[config.mk]
export PLATFORM = ihp-sg13g2
export DESIGN_NAME = ahb_lite_uart_rx
export DESIGN_NICKNAME = d
export VERILOG_FILES = /design/src/rtl/ahb_lite_uart_rx.sv
export SDC_FILE = /design/constraint.sdc
export NUM_CORES = 1
export LEC_CHECK = 0
export BUFFER_PORTS_ARGS = -buffer_cell sg13g2_buf_2
export CAP_MARGIN = 20
export CORE_MARGIN = 17
export CORE_UTILIZATION = 57
export CTS_CLUSTER_SIZE = 7
export DETAILED_ROUTE_END_ITERATION = 6
export PLACE_DENSITY = 0.8
export REMOVE_ABC_BUFFERS = 1
export SETUP_SLACK_MARGIN = 0.02
export SYNTH_ARGS = -nofsm -noshare
export SYNTH_HDL_FRONTEND = slang
export SYNTH_SLANG_ARGS = --single-unit
[constraint.sdc]
create_clock -name HCLK -period 2.4 [get_ports HCLK]
set_input_delay 0.36 -clock HCLK [delete_from_list [all_inputs] [get_ports HCLK]]
set_output_delay 0.36 -clock HCLK [all_outputs]
set_load 0.01 [all_outputs]
[src/rtl/ahb_lite_uart_rx.sv]
// AHB-Lite slave that receives 8N1 serial bytes into a FIFO. It exposes a
// pop-on-read RXDATA register and a STATUS register with sticky write-1-to-clear flags.
module ahb_lite_uart_rx #(
  parameter int CLKS_PER_BIT = 434,
  parameter int FIFO_AW      = 4
) (
  input  logic        HCLK,
  input  logic        HRESET,
  input  logic [31:0] HADDR,
  input  logic        HSEL,
  input  logic [1:0]  HTRANS,
  input  logic        HWRITE,
  input  logic [31:0] HWDATA,
  output logic [31:0] HRDATA,
  output logic        HREADY,
  output logic        HRESP,
  input  logic        UART_RX
);
  localparam int CW    = $clog2(CLKS_PER_BIT);
  localparam int DEPTH = 1 << FIFO_AW;
  localparam logic [CW-1:0]    BIT_LAST  = CW'(CLKS_PER_BIT - 1);
  localparam logic [CW-1:0]    HALF_LAST = CW'(CLKS_PER_BIT / 2 - 1);
  localparam logic [FIFO_AW:0] FULL_CNT  = (FIFO_AW + 1)'(DEPTH);

  typedef enum logic [1:0] {S_IDLE, S_START, S_DATA, S_STOP} state_e;

  state_e              state_q, state_d;
  logic [CW-1:0]       cnt_q, cnt_d;
  logic [2:0]          bitidx_q, bitidx_d;
  logic [7:0]          shift_q, shift_d;
  logic                sync1_q, rx_s_q, rx_d_q, rx_fall;
  logic                push, frame_set;

  logic                wr_pend_q;
  logic [1:0]          addr_q;
  logic [31:0]         hrdata_q, rd_mux, status;
  logic                bus_sel, rd_req, pop, wr_status;

  logic [7:0]          mem [DEPTH];
  logic [FIFO_AW-1:0]  wr_ptr_q, rd_ptr_q;
  logic [FIFO_AW:0]    count_q;
  logic                full, not_empty, push_ok, ovf_set;
  logic                frame_err_q, overrun_q;

  logic                unused_bits;
  assign unused_bits = ^{HADDR[31:4], HADDR[1:0], HTRANS[0], HWDATA[31:4], HWDATA[1:0]};

  // NOTE: sequential state uses non-blocking assignments so every flop samples pre-edge values.
  always_ff @(posedge HCLK) begin
    if (HRESET) begin
      sync1_q <= 1'b1;
      rx_s_q  <= 1'b1;
      rx_d_q  <= 1'b1;
    end else begin
      sync1_q <= UART_RX;
      rx_s_q  <= sync1_q;
      rx_d_q  <= rx_s_q;
    end
  end
  assign rx_fall = rx_d_q & ~rx_s_q;

  always_ff @(posedge HCLK) begin
    if (HRESET) state_q <= S_IDLE;
    else        state_q <= state_d;
  end

  // NOTE: every always_comb output gets a default first so no latch is inferred.
  always_comb begin
    state_d = state_q;
    case (state_q)
      S_IDLE:  if (rx_fall) state_d = S_START;
      S_START: if (cnt_q == HALF_LAST) state_d = rx_s_q ? S_IDLE : S_DATA;
      S_DATA:  if (cnt_q == BIT_LAST && bitidx_q == 3'd7) state_d = S_STOP;
      S_STOP:  if (cnt_q == BIT_LAST) state_d = S_IDLE;
      default: state_d = S_IDLE;
    endcase
  end

  always_comb begin
    cnt_d     = cnt_q + 1'b1;
    bitidx_d  = bitidx_q;
    shift_d   = shift_q;
    push      = 1'b0;
    frame_set = 1'b0;
    case (state_q)
      S_IDLE: cnt_d = '0;
      S_START: if (cnt_q == HALF_LAST) begin
        cnt_d    = '0;
        bitidx_d = '0;
      end
      S_DATA: if (cnt_q == BIT_LAST) begin
        cnt_d    = '0;
        shift_d  = {rx_s_q, shift_q[7:1]};
        bitidx_d = bitidx_q + 1'b1;
      end
      S_STOP: if (cnt_q == BIT_LAST) begin
        cnt_d     = '0;
        push      = rx_s_q;
        frame_set = ~rx_s_q;
      end
      default: cnt_d = '0;
    endcase
  end

  always_ff @(posedge HCLK) begin
    if (HRESET) begin
      cnt_q    <= '0;
      bitidx_q <= '0;
      shift_q  <= '0;
    end else begin
      cnt_q    <= cnt_d;
      bitidx_q <= bitidx_d;
      shift_q  <= shift_d;
    end
  end

  assign full      = (count_q == FULL_CNT);
  assign not_empty = (count_q != '0);
  assign status    = {27'b0, not_empty, frame_err_q, overrun_q, full, not_empty};

  assign bus_sel   = HSEL & HTRANS[1];
  assign rd_req    = bus_sel & ~HWRITE;
  assign pop       = rd_req & (HADDR[3:2] == 2'd0) & not_empty;
  assign wr_status = wr_pend_q & (addr_q == 2'd1);

  // A push into a full FIFO still lands if the same edge frees a slot.
  assign push_ok   = push & (~full | pop);
  assign ovf_set   = push & full & ~pop;

  always_comb begin
    rd_mux = '0;
    case (HADDR[3:2])
      2'd0:    rd_mux = not_empty ? {23'b0, 1'b1, mem[rd_ptr_q]} : 32'h0;
      2'd1:    rd_mux = status;
      default: rd_mux = '0;
    endcase
  end

  always_ff @(posedge HCLK) begin
    if (HRESET) begin
      wr_pend_q <= 1'b0;
      addr_q    <= '0;
      hrdata_q  <= '0;
    end else begin
      wr_pend_q <= bus_sel & HWRITE;
      if (bus_sel) addr_q <= HADDR[3:2];
      if (rd_req)  hrdata_q <= rd_mux;
    end
  end

  // Set wins over a simultaneous write-1-to-clear.
  always_ff @(posedge HCLK) begin
    if (HRESET) begin
      frame_err_q <= 1'b0;
      overrun_q   <= 1'b0;
    end else begin
      frame_err_q <= frame_set | (frame_err_q & ~(wr_status & HWDATA[3]));
      overrun_q   <= ovf_set   | (overrun_q   & ~(wr_status & HWDATA[2]));
    end
  end

  // NOTE: storage is not reset; only pointers and count define which entries are valid.
  always_ff @(posedge HCLK) begin
    if (push_ok) mem[wr_ptr_q] <= shift_q;
  end

  always_ff @(posedge HCLK) begin
    if (HRESET) begin
      wr_ptr_q <= '0;
      rd_ptr_q <= '0;
      count_q  <= '0;
    end else begin
      if (push_ok) wr_ptr_q <= wr_ptr_q + 1'b1;
      if (pop)     rd_ptr_q <= rd_ptr_q + 1'b1;
      case ({push_ok, pop})
        2'b10:   count_q <= count_q + 1'b1;
        2'b01:   count_q <= count_q - 1'b1;
        default: count_q <= count_q;
      endcase
    end
  end

  assign HRDATA = hrdata_q;
  assign HREADY = 1'b1;
  assign HRESP  = 1'b0;
endmodule

Word level (Yosys, flattened, before mapping):

Memories as Yosys holds them, arrays and structs flattened. A register that Yosys moved wholly into a read port is not among the register bits.
Cells that the tools add are included.

* flip-flop bits (word level): 75
* bits in writable memories: 128
* bits of input ports: 71
* output and inout port bits: 34
* memories kept: 1

Memories
* mem: words 16, bits a word 8, rd ports 1, clocked after Yosys merged registers in 1, write ports 1, RTL line 39 `logic [7:0] mem [DEPTH];`

* $add $sub $neg: 6
* equality and inequality tests: 16
* multiplexer cells: 23
* bitwise logic cells: 23
* reduce and logical (&&, ||, !) cells: 10

Operators by type and width (count)
* $mux W9: 3
* $pmux W9 S3: 1
* $pmux W9 S2: 1
* $and A1 B1 Y1: 14
* $mux W2: 5
* $ne A2 B2 Y1 const B: 5
* $pmux W5 S2: 1
* $add A9 B1 Y9 const B: 1
* $eq A9 B8 Y1 const B: 1
* $eq A9 B9 Y1 const B: 1
* $add A4 B1 Y4 const B: 2
* $eq A2 B1 Y1 const B: 4
* $mux W4: 2
* $pmux W2 S4: 1
* $eq A2 B2 Y1 const B: 3
* $mux W1: 6
* $mux W3: 2
* $not A1 Y1: 6
* $pmux W3 S2: 1
* $add A5 B1 Y5 const B: 1
* $eq A5 B5 Y1 const B: 1
* $reduce_bool A5 Y1: 1
* $sub A5 B1 Y5 const B: 1
* $logic_not A2 Y1: 2
* other kinds (9): 12

Logic depth before layout (Yosys ltp):

Gate-level depths: netlist of run 1.

* depth after elaboration: 8
* depth in mapped cells: 9
* gate-level depth less buffers: 6

Worst setup path before layout of run 1:

No wires, ideal clock.

* kind: input to register
* from: input HWRITE
* to: memory mem[11][0]
* setup time: 0.122 ns
* data arrival time: 1.430 ns
* required time: 2.278 ns
* path slack: 0.848 ns
* stages: 9
* cells stage by stage: nand3b_1 -> buf_4 -> or2_1 -> and3_1 -> buf_4 -> nor4_2 -> and2_1 -> buf_4 -> mux2_1

* cells in the longest elaborated chain, start to end: 8

Ends and longest elaborated chain
* start: declaration: RTL line 12 `input logic HWRITE,`
* $not A1 Y1: RTL line 122 `assign rd_req = bus_sel & ~HWRITE;`
* $and A1 B1 Y1: RTL line 122
* $and A1 B1 Y1 (2 in a row): RTL line 123 `assign pop = rd_req & (HADDR[3:2] == 2'd0) & not_empty;`
* $or A1 B1 Y1: RTL line 127 `assign push_ok = push & (~full | pop);`
* $and A1 B1 Y1: RTL line 127
* $mux W1: RTL line 164 `if (push_ok) mem[wr_ptr_q] <= shift_q;`
* $mux W1 (not written as such): RTL line 164
* end: declaration: RTL line 39

No other way between the ends.

Final worst setup path of run 1:

* from: register state_q[1]
* to: memory mem[7][4]

* cells in the longest elaborated chain, start to end: 5

Ends and longest elaborated chain
* start: declaration: RTL line 27 `state_e state_q, state_d;`
* start signal: assignment: RTL line 64 `else state_q <= state_d;`
* $eq A2 B2 Y1: RTL line 85 `case (state_q)`
* $mux W1: RTL line 85
* $and A1 B1 Y1: RTL line 127
* $mux W1: RTL line 164
* $mux W1 (not written as such): RTL line 164

No other way between the ends.

==> results.md, run 1 <==
- At the pin with the least slew margin, the transition time is 0.3667 ns.
- The row count is 43.
- At the end of routability-driven placement, the weighted congestion stood at 0.5073.
- The proportion of layout cells with a drive suffix above 1 is 0.08544.
- The maximum clock insertion buffer count is 3.
- After synthesis, the mean cell area works out to 22.93 µm².
- Total power for the finished layout comes to 7.193 mW.
- The clock network latency to the later pin of the worst-skew pair is 0.38 ns.
- The total via count in the routed design is 5,593.
- The CTS sink count is 184.
- The aggregate global-route resource usage is 0.08856.
- The worst-case IR drop observed on VDD is 4.430 mV.
- The die covers 40,720 µm².
- Counting instances, the worst hold path has a depth of 2.
- The final setup violation count is 0.
- After clock tree synthesis, the setup repair step added 0 buffers.
- In the finished design, the share of the clock period the worst path needs comes to 0.7706.
- The number of buffers inserted by hold repair at cts is 0.
- From synthesis to final layout, the design area changed by 17.51%.
- The number of top-level design ports is 105.
- Measured along the x axis, the die boundary spans 201.8 µm.
- The die span in y is 201.8 µm.
- At the end of the flow the core is filled with cells to 0.6946.
- The length of routed Metal3 wiring is 11,390 µm.
- The internal power of the cells totals 6.157 mW.
- Dividing the detail-routed via count by the number of cells gives 5.900.
- The final total negative setup slack is 0 ns.
- The setup slack of the most critical reg-to-reg path is 0.55 ns.
- The most common cell in the netlist is sg13g2_dfrbpq_1.
- The first global-routing pass estimated 41,780 µm of wire.
- For this design the total switching power over the nets is 1.036 mW.
- The leakage power is 650.1 nW.
- The count of buffers added on input and output ports is 18.
- The clock period could shrink to 1.849 ns.
- The total power per unit cell area is 381.4 nW/µm².
- Clock-pin slew was measured on the worst setup and hold paths at 0.03 ns.
- The worst relative slew slack is 0.8537.
- The final instance count without filler cells is 948.
- The number of nets still failing antenna checks after routing is 0.
- The flow ran to the end, but the final reports show violations.
- TritonCTS built the clock tree.
- The number of antenna repair diodes is 0.
- The count of final hold-check violations is 0.
- The cell count after synthesis is 700.
- The first detailed-routing pass ran for 4 iterations.
- The total length of routed Metal4 wires is 740 µm.
- The routed length per placed instance is 27.97 µm.
- The iteration-0 DRC count of the detailed router is 264.
- The min-delay analysis places its worst path in the category in -> reg.
- TritonCTS created 49 clock buffers.
- The post-CTS resize count is 0.
- The number of slew-limit violations in the final report was 0.
- STA classifies the critical path startpoint as a flop.
- Of the post-synthesis cell area, the dominant cell type holds 0.5617.
- The max-fanout violation count is 1.
- For the worst flop-to-flop path, the logic depth is 6.
- After synthesis, the cell types taking the most area are sg13g2_dfrbpq_1 56%, sg13g2_mux2_1 16%, sg13g2_mux4_1 7.6%.
- The type of the setup path with the least slack is reg -> reg.
- The data arrival at the endpoint of the critical path is 2.10 ns.
- Counting flops and latches in the post-synthesis netlist gives 184.
- After detailed placement, the design holds a cell count of 891.
- Entering global routing, the biggest net connects 17 pins.
- The cell area that synthesis handed to floorplanning was 16,050 µm².
- The post-route DRC violation count is 0.
- For this run, the top clock speed supported by timing is 0.5407 GHz.
- In this run the standard cell core region covers 27,150 µm².
- The tree is rooted in a sg13g2_buf_8.
- Among all flip-flop cells after synthesis, the most frequent one is sg13g2_dfrbpq_1.
- The worst setup path is captured at a flop.
- The via count of the first global-routing pass is 5,999.
- The largest total area in the synthesized netlist belongs to sg13g2_dfrbpq_1.
- The H-tree generated during clock tree synthesis spans 5 levels.
- For this run, the number of Yosys warnings is 1.
- Setup repair after global routing left no endpoint under its margin.
- Of the total power, the share spent switching nets is 0.1440.
- The remaining global-route overflow is 0.
- The total wire length after detailed routing is 26,510 µm.
- Of the total power, combinational logic draws 0.011.
- In this run, distinct cell masters in the synthesized netlist total 36.
- Setup slack closes at 0.5506 ns.
- For this run, the register share of the synthesized area comes to 0.5617.
- The proportion of power drawn by the clock network is 0.411.
- The clock arrives with 0.01564 ns of skew.
- The highest net fanout along the worst path is 8.
- The total routed wire length on the Metal2 layer is 14,390 µm.
- After synthesis, the most frequently instantiated cells are 184 x sg13g2_dfrbpq_1, 140 x sg13g2_mux2_1, 61 x sg13g2_buf_1.
- The checks that failed: fanout limit.
- STA puts the critical path data required time at 2.65 ns.
- The worst setup slack before clock tree synthesis is 0.3712 ns.
- The number of well taps is 0.
- Max-cap violations in this run came to 0.
- The HPWL after detailed placement is 19,250 µm.
- The count of nets after finishing is 1,013.
- The initial standard-cell utilization of the core is 0.5911.
- The share of total power dissipated in sequential elements is 0.578.
- The initial antenna violation count is 0.
critical path: stages, from the launching register on:
cell,delay [ns]
sg13g2_dfrbpq_1,0.26
sg13g2_nand3_1,0.20
sg13g2_nand3b_1,0.32
sg13g2_nor4_2,0.32
sg13g2_nand3_1,0.20
sg13g2_buf_1,0.24
sg13g2_mux2_1,0.19
layout make-up:
type / count / area, µm²
Multi-Input combinational cell: 413 / 6144
Clock buffer: 49 / 1504
Timing Repair Buffer: 72 / 566.1
Tie cell: 209 / 1517
Clock inverter: 8 / 43.55
Inverter: 13 / 70.76
Sequential cell: 184 / 9014
Fill cell: 1118 / 8292
final timing paths:
path,startpoint,to
setup / recovery,state_q[1],mem[7][4]
hold / removal,UART_RX,sync1_q
setup reg to reg,state_q[1],mem[7][4]
hold reg to reg,sync1_q,rx_s_q
cell families after synthesis:
kind of cell | Yosys count | synth area share
AND/OR/NAND/NOR | 176 | 0.1019
XOR/XNOR | 16 | 0.01447
multiplexers | 172 | 0.2343
flip-flops | 184 | 0.5617
AO/OA/AOI/OAI | 49 | 0.03218
other | 2 | 0.0009045
buffers and inverters | 101 | 0.05461
per-layer routing:
| layer | part of all wire | global-route usage | vias to the layer above |
|---|---|---|---|
| Metal1 | - | - | 2927 |
| Metal2 | 0.54 | 0.2308 | 2567 |
| Metal3 | 0.43 | 0.1346 | 99 |
| Metal4 | 0.028 | 0 | 0 |
| Metal5 | 0 | 0 | - |
power groups by stage:
| stage | sequential (mW) | clock [mW] | combinational [mW] |
|---|---|---|---|
| floorplan | 4.20 | 0 | 0.0494 |
| global placement | 4.19 | 0 | 0.0694 |
| detailed placement | 4.20 | 0 | 0.0707 |
| CTS | 4.16 | 2.98 | 0.0710 |
| global route | 4.16 | 3.12 | 0.0929 |
| finish | 4.16 | 2.95 | 0.0804 |
registers in the layout, indices dropped and copies added, names as in the netlist, named ones only:
register,flops
state_q,2
frame_err_q,1
mem,128
wr_pend_q,1
sync1_q,1
rd_ptr_q,4
rx_s_q,1
bitidx_q,3
rx_d_q,1
shift_q,8
overrun_q,1
addr_q,2
HRDATA,9
count_q,5
cnt_q,9
wr_ptr_q,4
metrics by stage:
step                      cell area (µm²)  hold WS [ns]
final                               18860        0.1611
after CTS                           18860        0.1382
after detailed placement            17310        0.2766
after floorplan                     16750        0.2664
after global routing                18860        0.1485
after global placement              17310        0.2673
cell usage in the layout (no fill, tap or decap), types with 2 or more instances in the layout:
master | synthesis | routed
sg13g2_nor2b_1 | 17 | 17
sg13g2_inv_1 | 13 | 21
sg13g2_nand3_1 | 29 | 29
sg13g2_buf_16 | 0 | 16
sg13g2_dfrbpq_1 | 184 | 184
sg13g2_nand3b_1 | 6 | 6
sg13g2_a21oi_1 | 13 | 13
sg13g2_and4_1 | 3 | 3
sg13g2_or2_1 | 6 | 6
sg13g2_nor2_2 | 2 | 2
sg13g2_a21o_1 | 2 | 2
sg13g2_nor3_2 | 5 | 5
sg13g2_and2_1 | 17 | 17
sg13g2_nor4_2 | 2 | 2
sg13g2_nand2_1 | 22 | 22
sg13g2_a221oi_1 | 5 | 5
sg13g2_nand4_1 | 11 | 11
sg13g2_xnor2_1 | 9 | 9
sg13g2_nor3_1 | 4 | 4
sg13g2_o21ai_1 | 10 | 10
sg13g2_xor2_1 | 7 | 7
sg13g2_and3_1 | 4 | 4
sg13g2_mux4_1 | 32 | 32
sg13g2_mux2_1 | 140 | 140
sg13g2_tiehi | 1 | 185
sg13g2_buf_2 | 12 | 20
sg13g2_nand2b_1 | 3 | 3
sg13g2_nor2_1 | 40 | 40
sg13g2_tielo | 1 | 24
sg13g2_nor4_1 | 3 | 3
sg13g2_a22oi_1 | 18 | 18
sg13g2_buf_8 | 4 | 33
sg13g2_buf_1 | 61 | 51
No activity file was read; power rests on OpenSTA's default activity.
==> run 2, diff against run 1 <==
CORE_UTILIZATION = 53   (was 57)
PLACE_DENSITY = 0.79   (was 0.8)
clock period = 1.6 ns   (was 2.4 ns; I/O delays follow)
==> run 2 against run 1 <==
  * Non-clock buffer count increased by 26
  * The run still ends with fanout limit unresolved
  * First-iteration DRC count decreased by 17%
  * Sequential share of layout area decreased by 0.99 points
  * Routed wire length decreased by 0.39%
  * Global-route usage decreased by 0.45 points
  * Power increased by 50%
  * Design area increased by 2.1%
  * Critical path depth increased by 3
  * Critical endpoint is now mem[8][5]
  * Via count decreased by 0.29%
  * Critical path type unchanged
==> results.md, run 2 (synthesis results as in run 1) <==
- The run finished, with violations left.
- The final reports fail on fanout limit.
- Compared with the post-synthesis result, the final layout area differs by 20.02%.
- The number of fill cells in the layout was 1,312 (+17%).
- The remaining global-route overflow came to 0 (unchanged).
- The number of buffers inserted by hold repair at cts is 0 (unchanged).
- The number of buffer cells added on primary ports is 18 (unchanged).
- The classification of the worst-slack hold path is in -> reg.
- The number of search-and-repair iterations in the first detailed-routing pass is 4 (unchanged).
- The clock network latency to the later pin of the worst-skew pair was 0.37 ns (about the same).
- The worst setup path is of the reg -> reg kind.
- The number of well taps is 0 (unchanged).
- The number of top-level design ports was 105 (unchanged).
- The maximum level of the CTS H-tree is 5 (unchanged).
- The leakage power is 772.0 nW (+19%).
- The total wire length after detailed routing is 26,410 µm (-0.39%).
- The via count of the first global-routing pass is 6,064 (+1.1%).
- The worst-case clock skew is 0.009167 ns (-0.006470 ns).
- In this run the most critical hold path is launched from UART_RX.
- The final setup violation count is 0 (unchanged).
- The routed length per placed instance is 27.11 µm (-3.0%).
- The initial standard-cell utilization of the core was 0.5445 (-0.04661).
- The number of slew-limit violations in the final report is 0 (unchanged).
- The detail-routed via count per cell was 5.726 (-2.9%).
- The die span in y was 208.0 µm (+3.1%).
- The fraction of the core area covered by cells at the end of the flow came to 0.6535 (-0.04111).
- The wire length of the first global-routing pass was 41,620 µm (-0.39%).
- The clock tree from TritonCTS is built.
- The worst setup path is captured at a flop.
- The upper clock frequency limit is 0.6500 GHz (+20%).
- The data arrival at the endpoint of the critical path is 1.79 ns (-0.31 ns).
- The iteration-0 DRC count of the detailed router is 220 (-17%).
- Setup repair after global routing could not meet its margin everywhere.
- The total chip power is 10.76 mW (+50%).
- The maximum number of pins on one net before global-route repair was 17 (unchanged).
- The x dimension of the die came to 208.0 µm (+3.1%).
- The startpoint kind of the worst setup timing path is a flop.
- The number of nets still failing antenna checks after routing is 0 (unchanged).
- The total power per unit cell area came to 558.7 nW/µm² (+46%).
- The flip-flop count of the largest register, all copies and words added is 128 (unchanged).
- The maximum clock insertion buffer count is 3 (unchanged).
- The cell sitting at the root of the clock tree is a sg13g2_buf_8.
- The CTS sink count is 184 (unchanged).
- The aggregate global-route resource usage is 0.08409 (-0.004467).
- The area of the placeable core came to 29,470 µm² (+8.6%).
- The reported max-cap violation count is 0 (unchanged).
- The proportion of layout cells with a drive suffix above 1 was 0.1109 (+0.02544).
- The row count is 45 (+4.7%).
- The final weighted congestion of routability-driven global placement came to 0.4417 (-13%).
- The post-CTS clock slew at the launch and capture registers of the worst setup and hold paths was 0.03 ns (about the same).
- The total die area is 43,270 µm² (+6.3%).
- Ranked by flip-flop count, first place goes to mem.
- The initial antenna violation count is 0 (unchanged).
- The worst relative slew slack is 0.8565 (+0.002737).
- The max-fanout violation count is 1 (unchanged).
- The worst-margin pin slew was 0.3599 ns (-0.006864 ns).
- The commonest non-fill, non-tap cell in the layout is sg13g2_tiehi.
- The final cycle utilization of the critical path was 0.9616 (+0.1910).
- The count of nets after finishing is 1,039 (+2.6%).
- The startpoint of the most critical register-to-register path is cnt_q[8].
- The post-route DRC violation count is 0 (unchanged).
- The highest net fanout along the worst path came to 8 (unchanged).
- The number of buffers added by the clock tree synthesis step is 49 (unchanged).
- The data required time of the worst path was 1.85 ns (-0.80 ns).
- The HPWL after detailed placement came to 19,190 µm (-0.27%).
- The launch point of the worst path is cnt_q[8].
- The largest vdd supply drop was 3.982 mV (-10%).
- In the layout the commonest cells are 185 x sg13g2_tiehi, 183 x sg13g2_dfrbpq_1, 140 x sg13g2_mux2_1.
- The setup slack of the most critical reg-to-reg path is 0.06 ns (-0.49 ns).
- The clock period minus final worst setup slack is 1.539 ns (-0.3109 ns).
- The number of antenna repair diodes is 0 (unchanged).
- The count of final hold-check violations is 0 (unchanged).
- The total via count in the routed design came to 5,577 (-0.29%).
==> run 2: cell count changes in the layout (fill, tap and decap cells not counted), moves of 2 or more <==
cell / change
sg13g2_buf_2: +6
sg13g2_buf_4: +11
sg13g2_buf_1: +2
sg13g2_buf_8: +7
==> run 2: area by class of cell <==
cell class                      count  area, µm²  share of cell area
Inverter                           13      70.76            0.003674
Clock buffer                       49       1504             0.07809
Sequential cell                   184       9016              0.4681
Multi-Input combinational cell    413       6151              0.3193
Timing Repair Buffer               98      959.8             0.04983
Tie cell                          209       1517             0.07875
Clock inverter                      8      43.55            0.002261
==> run 2: per-layer routing <==
metal | track usage | routed length [µm] | vias up
Metal5 | 0 | 10 | -
Metal4 | 0.002152 | 486 | 2
Metal3 | 0.1313 | 11430 | 87
Metal1 | - | - | 2977
Metal2 | 0.2116 | 14480 | 2511
==> run 2: per-stage QoR <==
stage,hold WS [ns],setup slack (ns),instances,setup TNS [ns],instance area [µm²]
finish,0.03818,0.06150,974,0,19260
CTS,0.01723,0.02079,967,0,19130
global placement,0.2702,0.02897,907,0,17550
floorplan,0.2664,-0.1147,819,-3.706,16750
global route,0.01073,-0.01735,974,-0.03590,19260
detailed placement,0.2705,-0.07694,907,-0.5090,17550
==> run 2: where the power goes <==
part | switching, mW | internal, mW
Clock | 1.42 | 2.98
Sequential | 0.00418 | 6.23
Combinational | 0.101 | 0.0206
==> run 2: critical path, cell delays in order (launching register included) <==
cell,delay [ns]
sg13g2_dfrbpq_2,0.19
sg13g2_nor2b_2,0.11
sg13g2_and4_1,0.18
sg13g2_nand3b_1,0.11
sg13g2_buf_4,0.11
sg13g2_nor3_2,0.18
sg13g2_buf_2,0.14
sg13g2_nand3_1,0.12
sg13g2_buf_8,0.14
sg13g2_mux2_1,0.15
==> run 2: worst paths after layout <==
kind               endpoint  depth (start not counted)
setup / recovery  mem[8][5]                          9
hold / removal      sync1_q                          2
setup reg to reg  mem[8][5]                          9
hold reg to reg      rx_s_q                          1
==> run 2: what timing repair did <==
action / in CTS / in global routing
setup endpoints to repair: 45 / 120
resized for setup: 0 / 13
gates cloned: 0 / 0
pin swaps: 3 / 9
setup buffers: 3 / 7
==> run 3, diff against run 2 <==
ABC_AREA = 1   (was default)
CORE_UTILIZATION = 25   (was 53)
PLACE_DENSITY = default   (was 0.79)
==> run 3 against run 2 <==
  * The run still ends with fanout limit unresolved
  * Clock-buffer cell count stayed put
  * Sequential power increased by 1%
  * Register-to-register slack better by 0.06 ns
  * Largest power group unchanged
  * Maximum frequency is 4.1% higher
  * Utilization shrank 34 points
  * Clock skew down 0.00084 ns
  * Combinational power is 120% higher
  * Routed wire length is 13% higher
  * Final cell count up 38%
  * Synthesized cell count rose by 46%
==> results.md, run 3 <==
- The run finished, with violations left.
- The checks that failed: fanout limit.
- Among all flip-flop cells after synthesis, the most frequent one is sg13g2_dfrbpq_1.
- The worst setup margin is 0.1227 ns (+0.06119 ns).
- The final total negative setup slack was 0 ns (unchanged).
- The post-CTS clock slew at the launch and capture registers of the worst setup and hold paths is 0.03 ns (about the same).
- The maximum level of the CTS H-tree is 5 (unchanged).
- The routed length per placed instance came to 22.18 µm (-18%).
- The clock network latency to the later pin of the worst-skew pair came to 0.38 ns (about the same).
- The number of buffers added by the clock tree synthesis step is 49 (unchanged).
- The CTS sink count is 184 (unchanged).
- The count of warnings emitted by yosys was 1 (unchanged).
- The number of unique standard cell types used by synthesis came to 33 (-8.3%).
- The number of nets still failing antenna checks after routing came to 0 (unchanged).
- The largest family of logic cells by synthesized area is compound AO/OA/AOI/OAI gates.
- The busiest metal layer after global routing is Metal2.
- The total via count in the routed design is 7,471 (+34%).
- The area of the placeable core is 62,990 µm² (+110%).
- The upper clock frequency limit is 0.6769 GHz (+4.1%).
- The maximum number of pins on one net before global-route repair is 17 (unchanged).
- The global-route Metal4 utilization is 0.0004683 (-0.001684).
- The number of antenna repair diodes came to 0 (unchanged).
- TritonCTS built the clock tree.
- The initial antenna violation count was 0 (unchanged).
- The x dimension of the die is 286.9 µm (+38%).
- The reported max-cap violation count is 0 (unchanged).
- The final weighted congestion of routability-driven global placement was 0.4406 (-0.25%).
- The setup slack of the most critical reg-to-reg path is 0.12 ns (+0.06 ns).
- The largest vdd supply drop came to 18.67 mV (+370%).
- The smallest hold slack is 0.03118 ns (-0.007002 ns).
- The post-route cell area was 19,640 µm² (+2.0%).
- The data required time of the worst path is 1.84 ns (about the same).
- The sequential area share after synthesis is 0.5637 (+0.001954).
- The cell type with the largest total area after synthesis is sg13g2_dfrbpq_1.
- The data arrival at the endpoint of the critical path was 1.72 ns (-0.07 ns).
- The Metal3 layer usage reported by global route was 0.07850 (-0.05276).
- The final cycle utilization of the critical path is 0.9233 (-0.03825).
- The wire length of the first global-routing pass came to 46,700 µm (+12%).
- Setup repair after global routing left no endpoint under its margin.
- The worst-case clock skew came to 0.008323 ns (-0.0008436 ns).
- After synthesis, the most frequently instantiated cells are 212 x sg13g2_o21ai_1, 184 x sg13g2_dfrbpq_1, 172 x sg13g2_nand2_1.
- The number of buffer cells added on primary ports is 18 (unchanged).
- The compound-cell area share of the yosys netlist is 0.1877 (+0.1555).
- The fraction of synthesized cell area in xor and xnor cells is 0.003631 (-0.01084).
- The worst setup path is captured at a flop.
- The cell count after synthesis is 1,024 (+46%).
- The iteration-0 DRC count of the detailed router was 365 (+66%).
- The die span in y is 286.9 µm (+38%).
- The HPWL after detailed placement was 22,700 µm (+18%).
- The row count was 66 (+47%).
- The area fraction of the dominant cell type after synthesis was 0.5637 (+0.001954).
- Clock tree synthesis selected as its root buffer the cell sg13g2_buf_8.
- The worst setup slack before clock tree synthesis was 0.005662 ns (+0.08260 ns).
- The aggregate global-route resource usage is 0.04797 (-0.03612).
- The post-route DRC violation count is 0 (unchanged).
- The global-route Metal2 utilization is 0.1166 (-0.09506).
- The total power per unit cell area is 560.8 nW/µm² (+0.37%).
- The synthesized area per cell is 15.62 µm² (-32%).
- The total chip power is 11.01 mW (+2.3%).
- The cell area after synthesis is 15,990 µm² (-0.35%).
- The library cells used most frequently in the layout, excluding fill and tap cells, are 212 x sg13g2_o21ai_1, 185 x sg13g2_tiehi, 183 x sg13g2_dfrbpq_1.
- Leaving out fill and tap cells, the most frequent cell in the layout is sg13g2_o21ai_1.
- The simple-gate area share of the yosys netlist is 0.1643 (+0.06242).
- The type of the setup path with the least slack is reg -> reg.
- The detail-routed via count per cell came to 5.551 (-3.1%).
- The classification of the worst-slack hold path is in -> reg.
- The most common cell in the netlist is sg13g2_o21ai_1.
- The number of top-level design ports is 105 (unchanged).
- The via count of the first global-routing pass is 7,419 (+22%).
- The flip-flop count of the largest register, all copies and words added is 128 (unchanged).
- The number of slew-limit violations in the final report is 0 (unchanged).
- The worst setup path is launched from a flop.
- The total wire length after detailed routing is 29,860 µm (+13%).
- The final instance count without filler cells is 1,346 (+38%).
- The area added between synthesis and finish is 22.80%.
- The count of final hold-check violations came to 0 (unchanged).
- The count of nets after finishing was 1,411 (+36%).
- The initial standard-cell utilization of the core is 0.2539 (-0.2906).
- The number of storage elements in the synthesis netlist is 184 (unchanged).
- The max-fanout violation count came to 1 (unchanged).
- The highest net fanout along the worst path is 8 (unchanged).
- The worst relative slew slack was 0.8559 (about the same).
- The number of placed instances with taps included is 1,282 (+41%).
- The leakage power is 2791 nW (+260%).
- The fraction of the core area covered by cells at the end of the flow came to 0.3118 (-0.3417).
- The clock period minus final worst setup slack was 1.477 ns (-0.06119 ns).
- The mux share of post-synthesis cell area came to 0 (-0.2343).
- The worst-margin pin slew is 0.3614 ns (+0.001539 ns).
- The number of well taps is 0 (unchanged).
- The total die area is 82,320 µm² (+90%).
- In the post-synthesis netlist, the biggest area contributors are sg13g2_dfrbpq_1 56%, sg13g2_o21ai_1 12%, sg13g2_nand2_1 7.8%.
- The number of search-and-repair iterations in the first detailed-routing pass is 4 (unchanged).
- The maximum clock insertion buffer count is 3 (unchanged).
- The register containing the most flip-flops in the final layout is mem.
- The placement-stage cell area is 17,990 µm² (+2.5%).
- The remaining global-route overflow came to 0 (unchanged).
- The final setup violation count came to 0 (unchanged).
- The proportion of layout cells with a drive suffix above 1 was 0.1025 (-0.008357).
run 3: what timing repair did:
item,in CTS,in global routing
hold buffers,0,0
setup endpoints to repair,26,83
hold endpoints to repair,0,0
cloned,0,0
pin swaps,1,1
setup buffers,1,6
resized for setup,0,7
run 3: kinds of logic after synthesis:
| logic type | after synthesis |
|---|---|
| flip-flops | 184 |
| XOR/XNOR | 4 |
| buffers and inverters | 185 |
| AND/OR/NAND/NOR | 323 |
| AO/OA/AOI/OAI | 326 |
| other | 2 |
run 3: layout make-up:
| class | count | area (µm²) |
|---|---|---|
| Clock buffer | 49 | 1504 |
| Clock inverter | 8 | 43.55 |
| Fill cell | 4175 | 43350 |
| Inverter | 102 | 566.1 |
| Multi-Input combinational cell | 653 | 5699 |
| Sequential cell | 184 | 9016 |
| Tie cell | 209 | 1517 |
| Timing Repair Buffer | 141 | 1294 |
run 3: worst paths after layout:
check,start,to,depth (start not counted)
hold / removal,UART_RX,sync1_q,2
setup reg to reg,count_q[1],mem[8][2],12
hold reg to reg,sync1_q,rx_s_q,1
setup / recovery,count_q[1],mem[8][2],12
run 3: critical path, cell delays in order (launching register included):
cell             delay [ns]
sg13g2_dfrbpq_1        0.20
sg13g2_nor2_1          0.06
sg13g2_nand3_1         0.08
sg13g2_nand2_1         0.09
sg13g2_nor2b_2         0.12
sg13g2_inv_4           0.05
sg13g2_a21oi_2         0.09
sg13g2_inv_4           0.06
sg13g2_nor3_2          0.19
sg13g2_nand2_2         0.08
sg13g2_buf_4           0.11
sg13g2_buf_2           0.12
sg13g2_o21ai_1         0.09
run 3: power by group:
part / internal (mW) / switching (mW)
combinational: 0.0744 / 0.191
sequential: 6.28 / 0.0198
clock: 2.98 / 1.46
run 3: layer usage:
metal,wire (µm),part of all wire
Metal5,0,0
Metal4,968,0.032
Metal3,13050,0.44
Metal2,15840,0.53
